$ cat src/rtl/mram_weight_loader.sv
// mram_weight_loader: packs the MRAM read-path byte stream (one byte per
// falling edge of clk_fifo) into WORD_BYTES-wide words and writes them into
// the weight buffer. Keeps a byte count, a 16-bit running checksum and a
// watchdog that aborts a stalled load. Everything runs in the CLK domain;
// clk_fifo is oversampled through a synchroniser.
module mram_weight_loader #(
    parameter int NUM_BYTES   = 1800,
    parameter int WORD_BYTES  = 2,
    parameter int ADDR_W      = 10,
    parameter int SYNC_STAGES = 2,
    parameter int TIMEOUT_CYC = 4096
) (
    input  logic                    CLK,
    input  logic                    Rst,
    input  logic                    start,
    input  logic                    clk_fifo,
    input  logic [7:0]              byte_in,
    output logic                    wr_en,
    output logic [ADDR_W-1:0]       wr_addr,
    output logic [8*WORD_BYTES-1:0] wr_data,
    output logic                    busy,
    output logic                    done,
    output logic                    timeout_err,
    output logic [15:0]             byte_cnt,
    output logic [15:0]             checksum
);

    localparam int WORD_W = 8 * WORD_BYTES;
    localparam int LANE_W = (WORD_BYTES > 1) ? $clog2(WORD_BYTES) : 1;
    localparam int WD_W   = $clog2(TIMEOUT_CYC + 1);

    localparam logic [LANE_W-1:0] LAST_LANE = LANE_W'(WORD_BYTES - 1);
    localparam logic [15:0]       NUM_CNT   = 16'(NUM_BYTES);
    localparam logic [15:0]       LAST_CNT  = 16'(NUM_BYTES - 1);
    localparam logic [WD_W-1:0]   WD_LAST   = WD_W'(TIMEOUT_CYC - 1);

    typedef enum logic [1:0] {
        ST_IDLE  = 2'd0,
        ST_LOAD  = 2'd1,
        ST_FLUSH = 2'd2,
        ST_DONE  = 2'd3
    } state_t;

    // Drop byte b into lane 'lane' of word, leaving the other lanes unchanged.
    function automatic logic [WORD_W-1:0] insert_lane(
        input logic [WORD_W-1:0] word,
        input logic [LANE_W-1:0] lane,
        input logic [7:0]        b
    );
        logic [WORD_W-1:0] res;
        res = word;
        for (int k = 0; k < WORD_BYTES; k++) begin
            res[8*k +: 8] = (lane == LANE_W'(k)) ? b : res[8*k +: 8];
        end
        return res;
    endfunction

    state_t                  state_r;
    state_t                  state_next;
    logic [SYNC_STAGES-1:0]  sync_r;
    logic                    sync_prev_r;
    logic                    strb_s;
    logic [WORD_W-1:0]       pack_r;
    logic [WORD_W-1:0]       packed_s;
    logic [LANE_W-1:0]       lane_r;
    logic [ADDR_W-1:0]       word_addr_r;
    logic [WD_W-1:0]         wd_r;
    logic                    accept_s;
    logic                    fire_s;
    logic                    clear_s;
    logic                    tick_s;
    logic                    expire_s;

    // A byte is announced by a falling edge of the synchronised clk_fifo.
    assign strb_s   = sync_prev_r & ~sync_r[SYNC_STAGES-1];
    assign packed_s = insert_lane(pack_r, lane_r, byte_in);

    // Synchroniser chain plus one edge-detect flop on clk_fifo.
    always_ff @(posedge CLK) begin
        if (Rst) begin
            sync_r      <= '0;
            sync_prev_r <= 1'b0;
        end else begin
            sync_r      <= {sync_r[SYNC_STAGES-2:0], clk_fifo};
            sync_prev_r <= sync_r[SYNC_STAGES-1];
        end
    end

    // FSM state register.
    always_ff @(posedge CLK) begin
        if (Rst) begin
            state_r <= ST_IDLE;
        end else begin
            state_r <= state_next;
        end
    end

    // Next-state and datapath control decode.
    always_comb begin
        state_next = state_r;
        accept_s   = 1'b0;
        fire_s     = 1'b0;
        clear_s    = 1'b0;
        tick_s     = 1'b0;
        expire_s   = 1'b0;
        case (state_r)
            ST_IDLE: begin
                if (start) begin
                    clear_s    = 1'b1;
                    state_next = ST_LOAD;
                end else begin
                    state_next = ST_IDLE;
                end
            end
            ST_LOAD: begin
                if (byte_cnt == NUM_CNT) begin
                    // Final full word was written last cycle.
                    state_next = ST_DONE;
                end else if (strb_s) begin
                    accept_s = 1'b1;
                    fire_s   = (lane_r == LAST_LANE) || (byte_cnt == LAST_CNT);
                    if ((byte_cnt == LAST_CNT) && (lane_r != LAST_LANE)) begin
                        state_next = ST_FLUSH;
                    end else begin
                        state_next = ST_LOAD;
                    end
                end else if (wd_r == WD_LAST) begin
                    expire_s   = 1'b1;
                    state_next = ST_IDLE;
                end else begin
                    tick_s = 1'b1;
                end
            end
            ST_FLUSH: begin
                // The zero-padded partial word is on the bus this cycle.
                state_next = ST_DONE;
            end
            ST_DONE: begin
                if (start) begin
                    clear_s    = 1'b1;
                    state_next = ST_LOAD;
                end else begin
                    state_next = ST_DONE;
                end
            end
            default: begin
                state_next = ST_IDLE;
            end
        endcase
    end

    // Packing, counters, watchdog and registered outputs.
    always_ff @(posedge CLK) begin
        if (Rst) begin
            wr_en       <= 1'b0;
            wr_addr     <= '0;
            wr_data     <= '0;
            busy        <= 1'b0;
            done        <= 1'b0;
            timeout_err <= 1'b0;
            byte_cnt    <= 16'd0;
            checksum    <= 16'd0;
            pack_r      <= '0;
            lane_r      <= '0;
            word_addr_r <= '0;
            wd_r        <= '0;
        end else begin
            wr_en <= fire_s;
            busy  <= (state_next == ST_LOAD) || (state_next == ST_FLUSH);
            done  <= (state_next == ST_DONE);
            if (clear_s) begin
                timeout_err <= 1'b0;
                byte_cnt    <= 16'd0;
                checksum    <= 16'd0;
                pack_r      <= '0;
                lane_r      <= '0;
                word_addr_r <= '0;
                wd_r        <= '0;
            end else if (accept_s) begin
                byte_cnt <= byte_cnt + 16'd1;
                checksum <= checksum + {8'd0, byte_in};
                wd_r     <= '0;
                if (fire_s) begin
                    // Unfilled lanes are already zero because pack_r is
                    // cleared after every word.
                    wr_data     <= packed_s;
                    wr_addr     <= word_addr_r;
                    word_addr_r <= word_addr_r + ADDR_W'(1);
                    pack_r      <= '0;
                    lane_r      <= '0;
                end else begin
                    pack_r <= packed_s;
                    lane_r <= lane_r + LANE_W'(1);
                end
            end else if (expire_s) begin
                // Abort: drop the partial word, keep counters for diagnosis.
                timeout_err <= 1'b1;
                pack_r      <= '0;
                lane_r      <= '0;
                wd_r        <= '0;
            end else if (tick_s) begin
                wd_r <= wd_r + WD_W'(1);
            end else begin
                wd_r <= wd_r;
            end
        end
    end

endmodule

$ cat config.mk
export PLATFORM = asap7
export DESIGN_NAME = mram_weight_loader
export DESIGN_NICKNAME = d
export VERILOG_FILES = /design/src/rtl/mram_weight_loader.sv
export SDC_FILE = /design/constraint.sdc
export NUM_CORES = 1
export LEC_CHECK = 0
export BUFFER_PORTS_ARGS = -buffer_cell BUFx2_ASAP7_75t_R
export CORE_ASPECT_RATIO = 0.8
export CORE_UTILIZATION = 50
export CORNER = TC
export DETAILED_ROUTE_END_ITERATION = 10
export PLACE_DENSITY_LB_ADDON = 0.05
export SYNTH_ARGS = -nofsm -noshare
export SYNTH_HDL_FRONTEND = slang
export SYNTH_SLANG_ARGS = --single-unit
$ cat constraint.sdc
# times in ps, capacitances in fF
create_clock -name CLK -period 330 [get_ports CLK]
set_clock_uncertainty 15 [all_clocks]
set_input_delay 66 -clock CLK [delete_from_list [all_inputs] [get_ports CLK]]
set_output_delay 66 -clock CLK [all_outputs]
set_load 0.5 [all_outputs]
[Word level (Yosys, flattened, before mapping)]
Index checks and enable logic that the tools add are counted.
Operators by class
  $add $sub $neg: 5
  equal/unequal tests: 9
  mux-type cells: 31
  bitwise gates (word level): 5
  reduce and logical (&&, ||, !) cells: 11
Operators with widths (count)
  two-way mux 16 bit: 3
  equality test 16 x 11 -> 1 bit, second input constant: 2
  two-way mux 1 bit: 20
  adder 16 x 1 -> 16 bit, second input constant: 1
  adder 16 x 8 -> 16 bit: 1
  two-way mux 8 bit: 2
  adder 13 x 1 -> 13 bit, second input constant: 1
  equality test 13 x 12 -> 1 bit, second input constant: 1
  adder 10 x 1 -> 10 bit, second input constant: 1
  two-way mux 2 bit: 5
  equality test 2 bit, second input constant: 4
  case mux 2 bit (4 select lines): 1
  equality test 2 x 1 -> 1 bit, second input constant: 2
  NOT 1 bit: 4
  AND reduction 2 bit: 2
  OR reduction 2 bit: 2
  OR reduction 4 bit: 1
  AND reduction 3 bit: 1
  logical NOT 2 bit: 1
  logical OR 1 bit: 2
  nonzero test 2 bit: 1
  adder 1 bit, second input constant: 1
  bitwise AND 1 bit: 1
  logical AND 1 bit: 1
Word-level totals
  flip-flop bits (word level): 107
  input port bits: 12
  output and inout port bits: 62
  word-level logic and storage cells: 76

[Logic depth before layout (Yosys ltp)]
Gate-level depths: netlist of the first run.
  depth after elaboration: 8
  gate-level depth with buffers: 10
  depth with buffers taken out: 10

[Worst setup path before layout of the first run]
Ideal clock, no wire load.
  path kind: register to register
  start point: register byte_cnt[12]
  end point: register word_addr_r[8]
  setup time: 14.8 ps
  arrival time: 342.3 ps
  required time: 300.2 ps
  slack: -42.2 ps
  stages on the path, launching flop included: 8
  buffers on the path: 0
  period minus slack after synthesis: 372.2 ps
  cell sequence: DFFHQNx1 AND4x1 AND4x2 AOI21x1 OR4x1 OR5x1 XOR2x2 AND2x4
Between the ends
  longest elaborated chain between the ends: 6
  elaborated cells between the ends (all ways): 9
  classes of those cells: eq/ne (2); mux (5); reduce/logical (2)
Ends and longest elaborated chain
  start: declaration: RTL line 24  | output logic [15:0] byte_cnt,
  start signal: assignment: RTL line 180  | byte_cnt <= byte_cnt + 16'd1;
  equality test 16 x 11 -> 1 bit: RTL line 121  | fire_s = (lane_r == LAST_LANE) || (byte_cnt == LAST_CNT);
  logical OR 1 bit: RTL line 121
  two-way mux 1 bit: RTL line 119  | end else if (strb_s) begin
  two-way mux 1 bit: RTL line 116  | if (byte_cnt == NUM_CNT) begin
  two-way mux 1 bit: RTL line 106  | case (state_r)
  AND reduction 2 bit (no line) *
  end signal: assignment: RTL line 188  | word_addr_r <= word_addr_r + ADDR_W'(1);
  end: declaration: RTL line 66  | logic [ADDR_W-1:0] word_addr_r;
Mark *: on every way between the ends. The rest lies on a longest branch, timed or not.
A chain may end at the register's enable or synchronous reset.

[Final worst setup path of the first run]
  start point: register checksum[0]
  end point: register checksum[14]
Between the ends
  longest elaborated chain between the ends: 1
Ends and longest elaborated chain
  start: declaration: RTL line 25  | output logic [15:0] checksum
  start signal: assignment: RTL line 181  | checksum <= checksum + {8'd0, byte_in};
  adder 16 x 8 -> 16 bit: RTL line 181
Every way passes these cells.

==> results_dict.tcl, run 1 <==
set metrics [dict create \
    placed_area_um2 85.6 \
    clk_pin_slew_ps 30 \
    worstHoldPathCells 2 \
    finalCritPeriodShare 1.04 \
    final-setup-viol-count 7 \
    peakVddDrop_mv 4.16 \
    final-seq-area_um2 31.2 \
    final_cell_area_um2 89.9 \
    diodes 0 \
    numClockSinks 107 \
    final-hold-violation-count 0 \
    rrSetupSlack_ps -13 \
    die-area_um2 199 \
    num-nets-final 712 \
    end_kind "flip-flop" \
    cp_data_required_time_ps 382 \
    pwr-share-clk 0.402 \
    num_io_pins 74 \
    pre_cts_slack_ps -46.2 \
    cts_max_level 3 \
    multiInputGateArea_um2 36.4 \
    initial_utilization 0.517 \
    root_buffer "BUFx4" \
    drt-m2-wl_um 550 \
    r2r_start "checksum[0]$_SDFFE_PP0P_" \
    vias_per_cell 6.64 \
    slew_viol_final 0 \
    cts_tree "built" \
    startpoint_type "flip-flop" \
    timing_worst_slew_pin_value_ps 87.1 \
    rsz0062_at_grt "yes" \
    drc 0 \
    dr_total_vias 5183 \
    overflow 0 \
    ys_ff_latch 107 \
    grt_pass1_wl_mm 2.23 \
    wl_m4_um 102 \
    ys_types 35 \
    firstDrtPassIters 4 \
    worstSetupPathType "reg -> reg" \
    place_hpwl_mm 1.03 \
    track_usage 0.0845 \
    syn_avg_cell_area_um2 0.132 \
    die_h_um 12.8 \
    drive_gt1_frac 0.437 \
    fmax_mhz 2910 \
    comb_power_share 0.058 \
    crit_fanout 6 \
    status "complete, but fails checks" \
    relSlewSlack 0.728 \
    hp-class "in -> reg" \
    numCtsBuffers 9 \
    p_int_uw 556 \
    switching_share 0.217 \
    syn_nets 566 \
    min_from "byte_in[0]" \
    sequentialPowerShare 0.540 \
    switching_power_uw 154 \
    holdPathEnd "pack_r[0]$_SDFFE_PP0P_" \
    powerDensity_nw_per_um2 7910 \
    ant_nets 0 \
    reg2reg_depth 10 \
    fin_crit_ps 343 \
    grt_pass1_vias 5018 \
    worst_r2r_endpoint "checksum[14]$_SDFFE_PP0P_" \
    wl_per_cell_um 1.75 \
    yosysWarnings 1 \
    setup_ws_ps -13.3 \
    grt_max_degree 30 \
    seq_area_frac_synth 0.426 \
    core.rowCount 39 \
    clock_path_buffers 2 \
    gp_congestion 0.564 \
    nFillCells 803 \
    drtIter0Drc 91 \
    syn_inst 553 \
    setup-tns-final_ps -69.9 \
    port_buffers 73 \
    syn_area_um2 73.2 \
    finalWirelength_mm 1.37 \
    clk_latency_ps 68 \
    coreArea_um2 142 \
    failed_checks "negative setup slack" \
    wl_m3_um 675 \
    die_w_um 15.5 \
    drv_cap 0 \
    leakagePower_nw 95.8 \
    area.growth.synth_to_final_pct 22.8 \
    worstPathArrival_ps 395 \
]
[power by group through the flow]
| stage | Combinational, mW | Clock [mW] | Sequential (mW) |
|---|---|---|---|
| 5_1_grt | 0.0435 | 0.300 | 0.383 |
| 2_1_floorplan | 0.0259 | 0 | 0.401 |
| 4_1_cts | 0.0397 | 0.289 | 0.383 |
| 3_5_place_dp | 0.0389 | 0 | 0.401 |
| 6_report | 0.0412 | 0.286 | 0.383 |
| 3_3_place_gp | 0.0387 | 0 | 0.401 |
[sequential cells by signal, indices dropped and copies added, names as in the netlist, 10 cells and up]
| register | cells |
|---|---|
| byte_cnt | 16 |
| checksum | 16 |
| pack_r | 16 |
| wr_data | 16 |
| wd_r | 13 |
| word_addr_r | 10 |
| wr_addr | 10 |
[through the flow]
step	util	power [mW]	instances	hold slack [ps]
after floorplan	-	0.427	553	33.9
after global placement	0.605	0.439	753	38.2
after detailed placement	0.605	0.439	753	38.1
after CTS	0.628	0.712	774	5.14
after global routing	0.635	0.727	781	4.00
final	0.635	0.710	781	7.27
[cell type report]
type                            count  area share
Inverter                           87      0.0425
Tap cell                           78      0.0253
Clock inverter                      2     0.00211
Multi-Input combinational cell    334       0.405
Sequential cell                   107       0.347
Timing Repair Buffer              160       0.150
Clock buffer                       13      0.0271
[cells by family after synthesis]
group	count (synthesis)	synth area share
and+or+nand+nor	200	0.248
xor gates and xnor gates	26	0.0570
adders and majority gates	7	0.0136
AOI/OAI and AO/OA	101	0.178
DFF	107	0.426
buffers and inverters	112	0.0779
[synth_stat cells]
cell type / number / area, um^2
MAJx2: 6 / 0.787
NOR3x1: 2 / 0.321
AND2x2: 27 / 2.36
NOR2x1: 22 / 1.92
FAx1: 1 / 0.204
BUFx2: 21 / 1.53
OA222x2: 1 / 0.175
DFFHQNx1: 107 / 31.2
AO21x1: 8 / 0.700
AO211x2: 1 / 0.233
AND4x2: 1 / 0.117
BUFx3: 4 / 0.350
AO22x1: 9 / 1.18
AOI211x1: 18 / 3.15
OR5x1: 2 / 0.233
AND5x1: 1 / 0.117
OA21x2: 11 / 1.12
AND2x4: 1 / 0.146
AND3x2: 1 / 0.102
NAND2x1: 46 / 4.02
OAI21x1: 11 / 1.28
OA211x2: 34 / 3.97
INVx1: 86 / 3.76
AO221x1: 1 / 0.146
INVx2: 1 / 0.0583
OR3x1: 23 / 2.01
AOI21x1: 5 / 0.583
AND4x1: 5 / 0.510
XOR2x2: 6 / 0.962
OR2x2: 17 / 1.49
OA221x2: 1 / 0.233
OA31x2: 1 / 0.219
XNOR2x2: 20 / 3.21
OR4x1: 14 / 1.43
AND3x1: 38 / 3.32
[worst max path at each step]
| stage | startpoint | endpoint | depth (start not counted) | slack (ps) |
|---|---|---|---|---|
| global placement | byte_in[0] | checksum[14]$_SDFFE_PP0P_ | 10 | -45 |
| detailed placement | byte_in[0] | checksum[14]$_SDFFE_PP0P_ | 10 | -46 |
| global route | checksum[0]$_SDFFE_PP0P_ | checksum[14]$_SDFFE_PP0P_ | 10 | -23 |
| CTS | checksum[0]$_SDFFE_PP0P_ | checksum[14]$_SDFFE_PP0P_ | 10 | -16 |
| finish | checksum[0]$_SDFFE_PP0P_ | checksum[14]$_SDFFE_PP0P_ | 10 | -13 |
| floorplan | byte_cnt[12]$_SDFFE_PP0P_ | word_addr_r[8]$_SDFFE_PP0P_ | 7 | -34 |
[routing by layer]
metal  global-route usage  share of wire  up-vias
M7                      0              0        -
M6                      0              0        0
M5                 0.0190          0.027        0
M4                 0.0326          0.075       50
M3                  0.174           0.49      217
M2                  0.186           0.40     2787
M1                      -              -     2129
[critical path, cell delays in order, from the launching register on]
cell,delay [ps]
DFFHQNx1,58
INVx1,16
AND2x2,24
FAx1,22
INVx1,17
MAJx2,27
OA211x2,32
OA31x2,37
AND5x1,41
XNOR2x2,36
AND2x2,19
[layout by cell type (no fill, tap or decap), types with 6 or more instances in the layout]
cell type / instances
AND2x2: 27
AND3x1: 38
AO21x1: 7
AO22x1: 9
AOI211x1: 18
BUFx2: 75
BUFx3: 74
BUFx4: 9
BUFx6f: 10
DFFHQNx1: 107
INVx1: 86
MAJx2: 6
NAND2x1: 46
NOR2x1: 21
OA211x2: 34
OA21x2: 11
OAI21x1: 11
OR2x2: 16
OR3x1: 22
OR4x1: 14
XNOR2x2: 20
XOR2x2: 6
[timing repair]
| action | CTS | global route |
|---|---|---|
| resized for setup | 3 | 12 |
| setup buffers | 4 | 6 |
| endpoints found under the hold margin | 3 | 0 |
| pin swaps | 14 | 15 |
| hold buffers | 2 | 0 |
| gates cloned | 0 | 1 |
| endpoints found under the setup margin | 45 | 65 |
Power figures use the tool's default switching activity.
==> run 2, diff against run 1 <==
==> constraint.sdc (replaced) <==
# times in ps, capacitances in fF
create_clock -name CLK -period 410 [get_ports CLK]
set_clock_uncertainty 15 [all_clocks]
set_input_delay 82 -clock CLK [delete_from_list [all_inputs] [get_ports CLK]]
set_output_delay 82 -clock CLK [all_outputs]
set_load 0.5 [all_outputs]
==> results_dict.tcl, run 2 (synthesis gave the netlist of run 1 again) <==
set metrics [dict create \
    status "complete, no violations" \
    final_cell_area_um2 82.5 \
    crit_path_top_delay_cell "DFFHQNx1" \
    wl_per_cell_um 1.78 \
    crit_chain "NOR3x1 -> AND4x2 -> AOI21x1 -> OR4x1 -> OR5x1 -> XOR2x2 -> AND2x4" \
    core.rowCount 39 \
    fmax_mhz 2660 \
    gp_congestion 0.536 \
    peakVddDrop_mv 3.13 \
    initial_utilization 0.517 \
    drc 0 \
    numCtsBuffers 9 \
    drv_cap 0 \
    worstPathArrival_ps 418 \
    die_h_um 12.8 \
    die_w_um 15.5 \
    final_cell_mix "107 x DFFHQNx1, 86 x INVx1, 73 x BUFx2" \
    finalCritPeriodShare 0.919 \
    diodes 0 \
    final-hold-violation-count 0 \
    wl_m3_um 578 \
    utilization 0.583 \
    final-seq-area_um2 31.2 \
    cts_tree "built" \
    grt_max_degree 29 \
    finalWirelength_mm 1.26 \
    cts_max_level 3 \
    num-nets-final 639 \
    holdPathEnd "sync_r[0]$_SDFF_PP0_" \
    placed_area_um2 80.2 \
    fin_crit_ps 377 \
    multiInputGateArea_um2 36.3 \
    root_buffer "BUFx4" \
    powerDensity_nw_per_um2 6620 \
    timing.critical_path.slowest_cell_delay_ps 74 \
    vias_per_cell 6.79 \
    final_common_cell "DFFHQNx1" \
    drtIter0Drc 106 \
    end_kind "flip-flop" \
    startpoint_type "flip-flop" \
    rsz0062_at_grt "no" \
    rrSetupSlack_ps 33 \
    clock_path_buffers 2 \
    min_from "clk_fifo" \
    final_cells 709 \
    crit_fanout 6 \
    place_hpwl_um 931 \
    coreArea_um2 142 \
    wl_m4_um 86 \
    drive_gt1_frac 0.368 \
    dr_total_vias 4817 \
    reg2reg_depth 7 \
    num_io_pins 74 \
    crit_buf_inv 0 \
    overflow 0 \
    critical-path-top-delay-family "simple AND/OR/NAND/NOR gates" \
    die-area_um2 199 \
    hold_buffers 0 \
    track_usage 0.0788 \
    worstHoldPathCells 2 \
    ant_nets 0 \
    clk_latency_ps 67 \
    final-setup-viol-count 0 \
    r2r_start "byte_cnt[9]$_SDFFE_PP0P_" \
    slew_viol_final 0 \
    firstDrtPassIters 4 \
    cts_post_setup_buffers_inserted 0 \
    drt-m2-wl_um 564 \
    numClockSinks 107 \
    leakagePower_nw 80.3 \
    nFillCells 797 \
    clk_pin_slew_ps 31 \
    worst_r2r_endpoint "word_addr_r[8]$_SDFFE_PP0P_" \
    fin_hold_ws_ps 13.6 \
    timing_worst_slew_pin_value_ps 100 \
    area.growth.synth_to_final_pct 12.8 \
    hp-class "in -> reg" \
    grt_pass1_vias 4470 \
    grt_pass1_wl_mm 2.07 \
    relSlewSlack 0.686 \
    dp_cells 693 \
    worstSetupPathType "reg -> reg" \
    setup-tns-final_ps 0 \
    port_buffers 73 \
    cts_resized 0 \
    cp_data_required_time_ps 451 \
]
-- run 2: worst max-delay path by stage --
stage | startpoint | endpoint | slack, ps | cells past startpoint
after CTS | byte_cnt[9]$_SDFFE_PP0P_ | word_addr_r[8]$_SDFFE_PP0P_ | 34 | 7
after floorplan | byte_cnt[12]$_SDFFE_PP0P_ | word_addr_r[8]$_SDFFE_PP0P_ | 38 | 7
after global routing | byte_cnt[9]$_SDFFE_PP0P_ | pack_r[8]$_SDFFE_PP0P_ | 20 | 6
after global placement | byte_in[0] | checksum[14]$_SDFFE_PP0P_ | 19 | 10
final | byte_cnt[9]$_SDFFE_PP0P_ | word_addr_r[8]$_SDFFE_PP0P_ | 33 | 7
after detailed placement | byte_in[0] | checksum[14]$_SDFFE_PP0P_ | 20 | 10
-- run 2: report_power, final --
group | leakage, nW | internal [mW] | switching, mW
combinational | 53.7 | 0.00908 | 0.0169
sequential | 23.4 | 0.308 | 0.00116
clock | 3.23 | 0.106 | 0.105
total | 80.3 | 0.423 | 0.123
-- run 2: layout make-up --
cell class | instances | share of cell area
multi-input combinational | 334 | 0.439
timing repair buffer | 87 | 0.0800
inverter | 87 | 0.0463
clock buffer | 13 | 0.0256
sequential | 107 | 0.378
clock inverter | 3 | 0.00300
tap | 78 | 0.0276
-- run 2: metal layers --
| layer | share of wire | up-vias | track usage |
|---|---|---|---|
| M1 | - | 1984 | - |
| M2 | 0.45 | 2599 | 0.188 |
| M3 | 0.46 | 188 | 0.147 |
| M4 | 0.068 | 46 | 0.0326 |
| M5 | 0.025 | 0 | 0.0184 |
| M6 | 0 | 0 | 0 |
| M7 | 0 | - | 0 |
-- run 2: worst register-to-register path, stage delays in order (launching register included) --
cell and delay, ps:
DFFHQNx1 74, NOR3x1 27, AND4x2 54, AOI21x1 20
OR4x1 54, OR5x1 63, XOR2x2 41, AND2x4 18
-- run 2: per-stage QoR --
step           total power, mW  setup slack, ps
2_1_floorplan            0.344             37.8
3_3_place_gp             0.349             19.3
3_5_place_dp             0.349             19.7
4_1_cts                  0.549             34.3
5_1_grt                  0.560             19.5
6_report                 0.546             33.4
==> run 3, diff against run 2 <==
--- a/config.mk
+++ b/config.mk
@@ -10,7 +10,7 @@
 export CORE_UTILIZATION = 50
 export CORNER = TC
 export DETAILED_ROUTE_END_ITERATION = 10
-export PLACE_DENSITY_LB_ADDON = 0.05
+export PLACE_DENSITY = 0.72
 export SYNTH_ARGS = -nofsm -noshare
 export SYNTH_HDL_FRONTEND = slang
 export SYNTH_SLANG_ARGS = --single-unit
==> results_dict.tcl, run 3 (synthesis gave the netlist of run 1 again) <==
set metrics [dict create \
    timing.critical_path.slowest_cell_delay_ps 75 \
    finalCritPeriodShare 0.915 \
    finalWirelength_mm 1.29 \
    critical-path-top-delay-family "simple AND/OR/NAND/NOR gates" \
    num-nets-final 642 \
    pwr-share-clk 0.353 \
    utilization 0.582 \
    relSlewSlack 0.715 \
    hold_buffers 0 \
    port_buffers 73 \
    grt_pass1_wl_mm 2.12 \
    ant_nets 0 \
    end_kind "flip-flop" \
    cts_tree "built" \
    sequentialPowerShare 0.597 \
    final-hold-violation-count 0 \
    crit_path_top_delay_cell "DFFHQNx1" \
    firstDrtPassIters 3 \
    num_io_pins 74 \
    root_buffer "BUFx4" \
    leakagePower_nw 80.2 \
    clock_path_buffers 2 \
    fin_hold_ws_ps 15.7 \
    clk_latency_ps 67 \
    startpoint_type "flip-flop" \
    final-setup-viol-count 0 \
    peakVddDrop_mv 2.80 \
    grt_max_degree 29 \
    crit_top_cell "OA21x2" \
    cts_post_setup_buffers_inserted 0 \
    worstPathArrival_ps 427 \
    nFillCells 758 \
    timing_worst_slew_pin_value_ps 91.2 \
    switching_power_uw 117 \
    vias_per_cell 6.69 \
    overflow 0 \
    fmax_mhz 2660 \
    comb_power_share 0.050 \
    place_hpwl_um 969 \
    wl_per_cell_um 1.82 \
    crit_chain "NOR3x1 -> AND4x2 -> AO211x2 -> BUFx3 -> OR4x1 -> OR5x1 -> OA21x2 -> OA21x2" \
    final_common_cell "DFFHQNx1" \
    area.growth.synth_to_final_pct 12.6 \
    crit_fanout 9 \
    powerDensity_nw_per_um2 6290 \
    hp-class "in -> reg" \
    numCtsBuffers 9 \
    slew_viol_final 0 \
    diodes 0 \
    coreArea_um2 142 \
    die_h_um 12.8 \
    cts_resized 0 \
    drv_cap 0 \
    grt_pass1_vias 4586 \
    core.rowCount 39 \
    gp_congestion 0.561 \
    drc 0 \
    track_usage 0.0814 \
    initial_utilization 0.517 \
    numClockSinks 107 \
    drtIter0Drc 133 \
    dr_total_vias 4754 \
    p_int_uw 401 \
    multiInputGateArea_um2 36.3 \
    cts_max_level 3 \
    switching_share 0.227 \
    drive_gt1_frac 0.370 \
    fin_crit_ps 375 \
    die-area_um2 199 \
    final_cell_mix "107 x DFFHQNx1, 86 x INVx1, 74 x BUFx2" \
    die_w_um 15.5 \
    status "complete, no violations" \
    worstSetupPathType "reg -> reg" \
    setup-tns-final_ps 0 \
    rsz0062_at_grt "no" \
    crit_buf_inv 1 \
    final-seq-area_um2 31.2 \
    cp_data_required_time_ps 461 \
    clk_pin_slew_ps 28 \
]
==> run 3: metrics by stage <==
step	instance area, um^2	std cells	setup WS, ps	power, mW
floorplan	73.2	553	37.8	0.344
global placement	80.4	696	19.1	0.349
detailed placement	80.4	696	18.2	0.349
CTS	82.3	711	34.2	0.521
global route	82.3	711	22.7	0.532
finish	82.3	711	34.7	0.518
==> run 3: final cells by class <==
| class | count | share of cell area |
|---|---|---|
| inverter | 87 | 0.0464 |
| sequential | 107 | 0.379 |
| timing repair buffer | 90 | 0.0834 |
| clock buffer | 13 | 0.0212 |
| tap | 78 | 0.0276 |
| clock inverter | 2 | 0.00212 |
| multi-input combinational | 334 | 0.440 |
==> run 3: worst paths after layout <==
path	start	to	slack (ps)	depth (start not counted)
hold reg to reg	pack_r[13]$_SDFFE_PP0P_	pack_r[13]$_SDFFE_PP0P_	38	1
setup reg to reg	byte_cnt[9]$_SDFFE_PP0P_	checksum[15]$_SDFFE_PP0P_	35	8
hold / removal	clk_fifo	sync_r[0]$_SDFF_PP0_	16	2
setup / recovery	byte_cnt[9]$_SDFFE_PP0P_	checksum[15]$_SDFFE_PP0P_	35	8
==> run 3: layer usage <==
layer,wire length (um),vias up,GRT usage
M7,0,-,0
M6,0,0,0
M5,31,0,0.0192
M4,99,46,0.0336
M3,619,209,0.157
M2,542,2510,0.189
M1,-,1989,-
==> run 3: power groups by stage <==
stage	registers (mW)	logic (mW)	clock network (mW)
finish	0.309	0.0260	0.183
global route	0.309	0.0274	0.195
CTS	0.309	0.0261	0.186
detailed placement	0.323	0.0260	0
global placement	0.323	0.0257	0
floorplan	0.323	0.0208	0
==> run 3: worst reg2reg max path: stages, from the launching register on <==
cell and delay, ps:
DFFHQNx1 75, NOR3x1 29, AND4x2 34, AO211x2 34, BUFx3 29, OR4x1 50, OR5x1 58, OA21x2 29
OA21x2 23
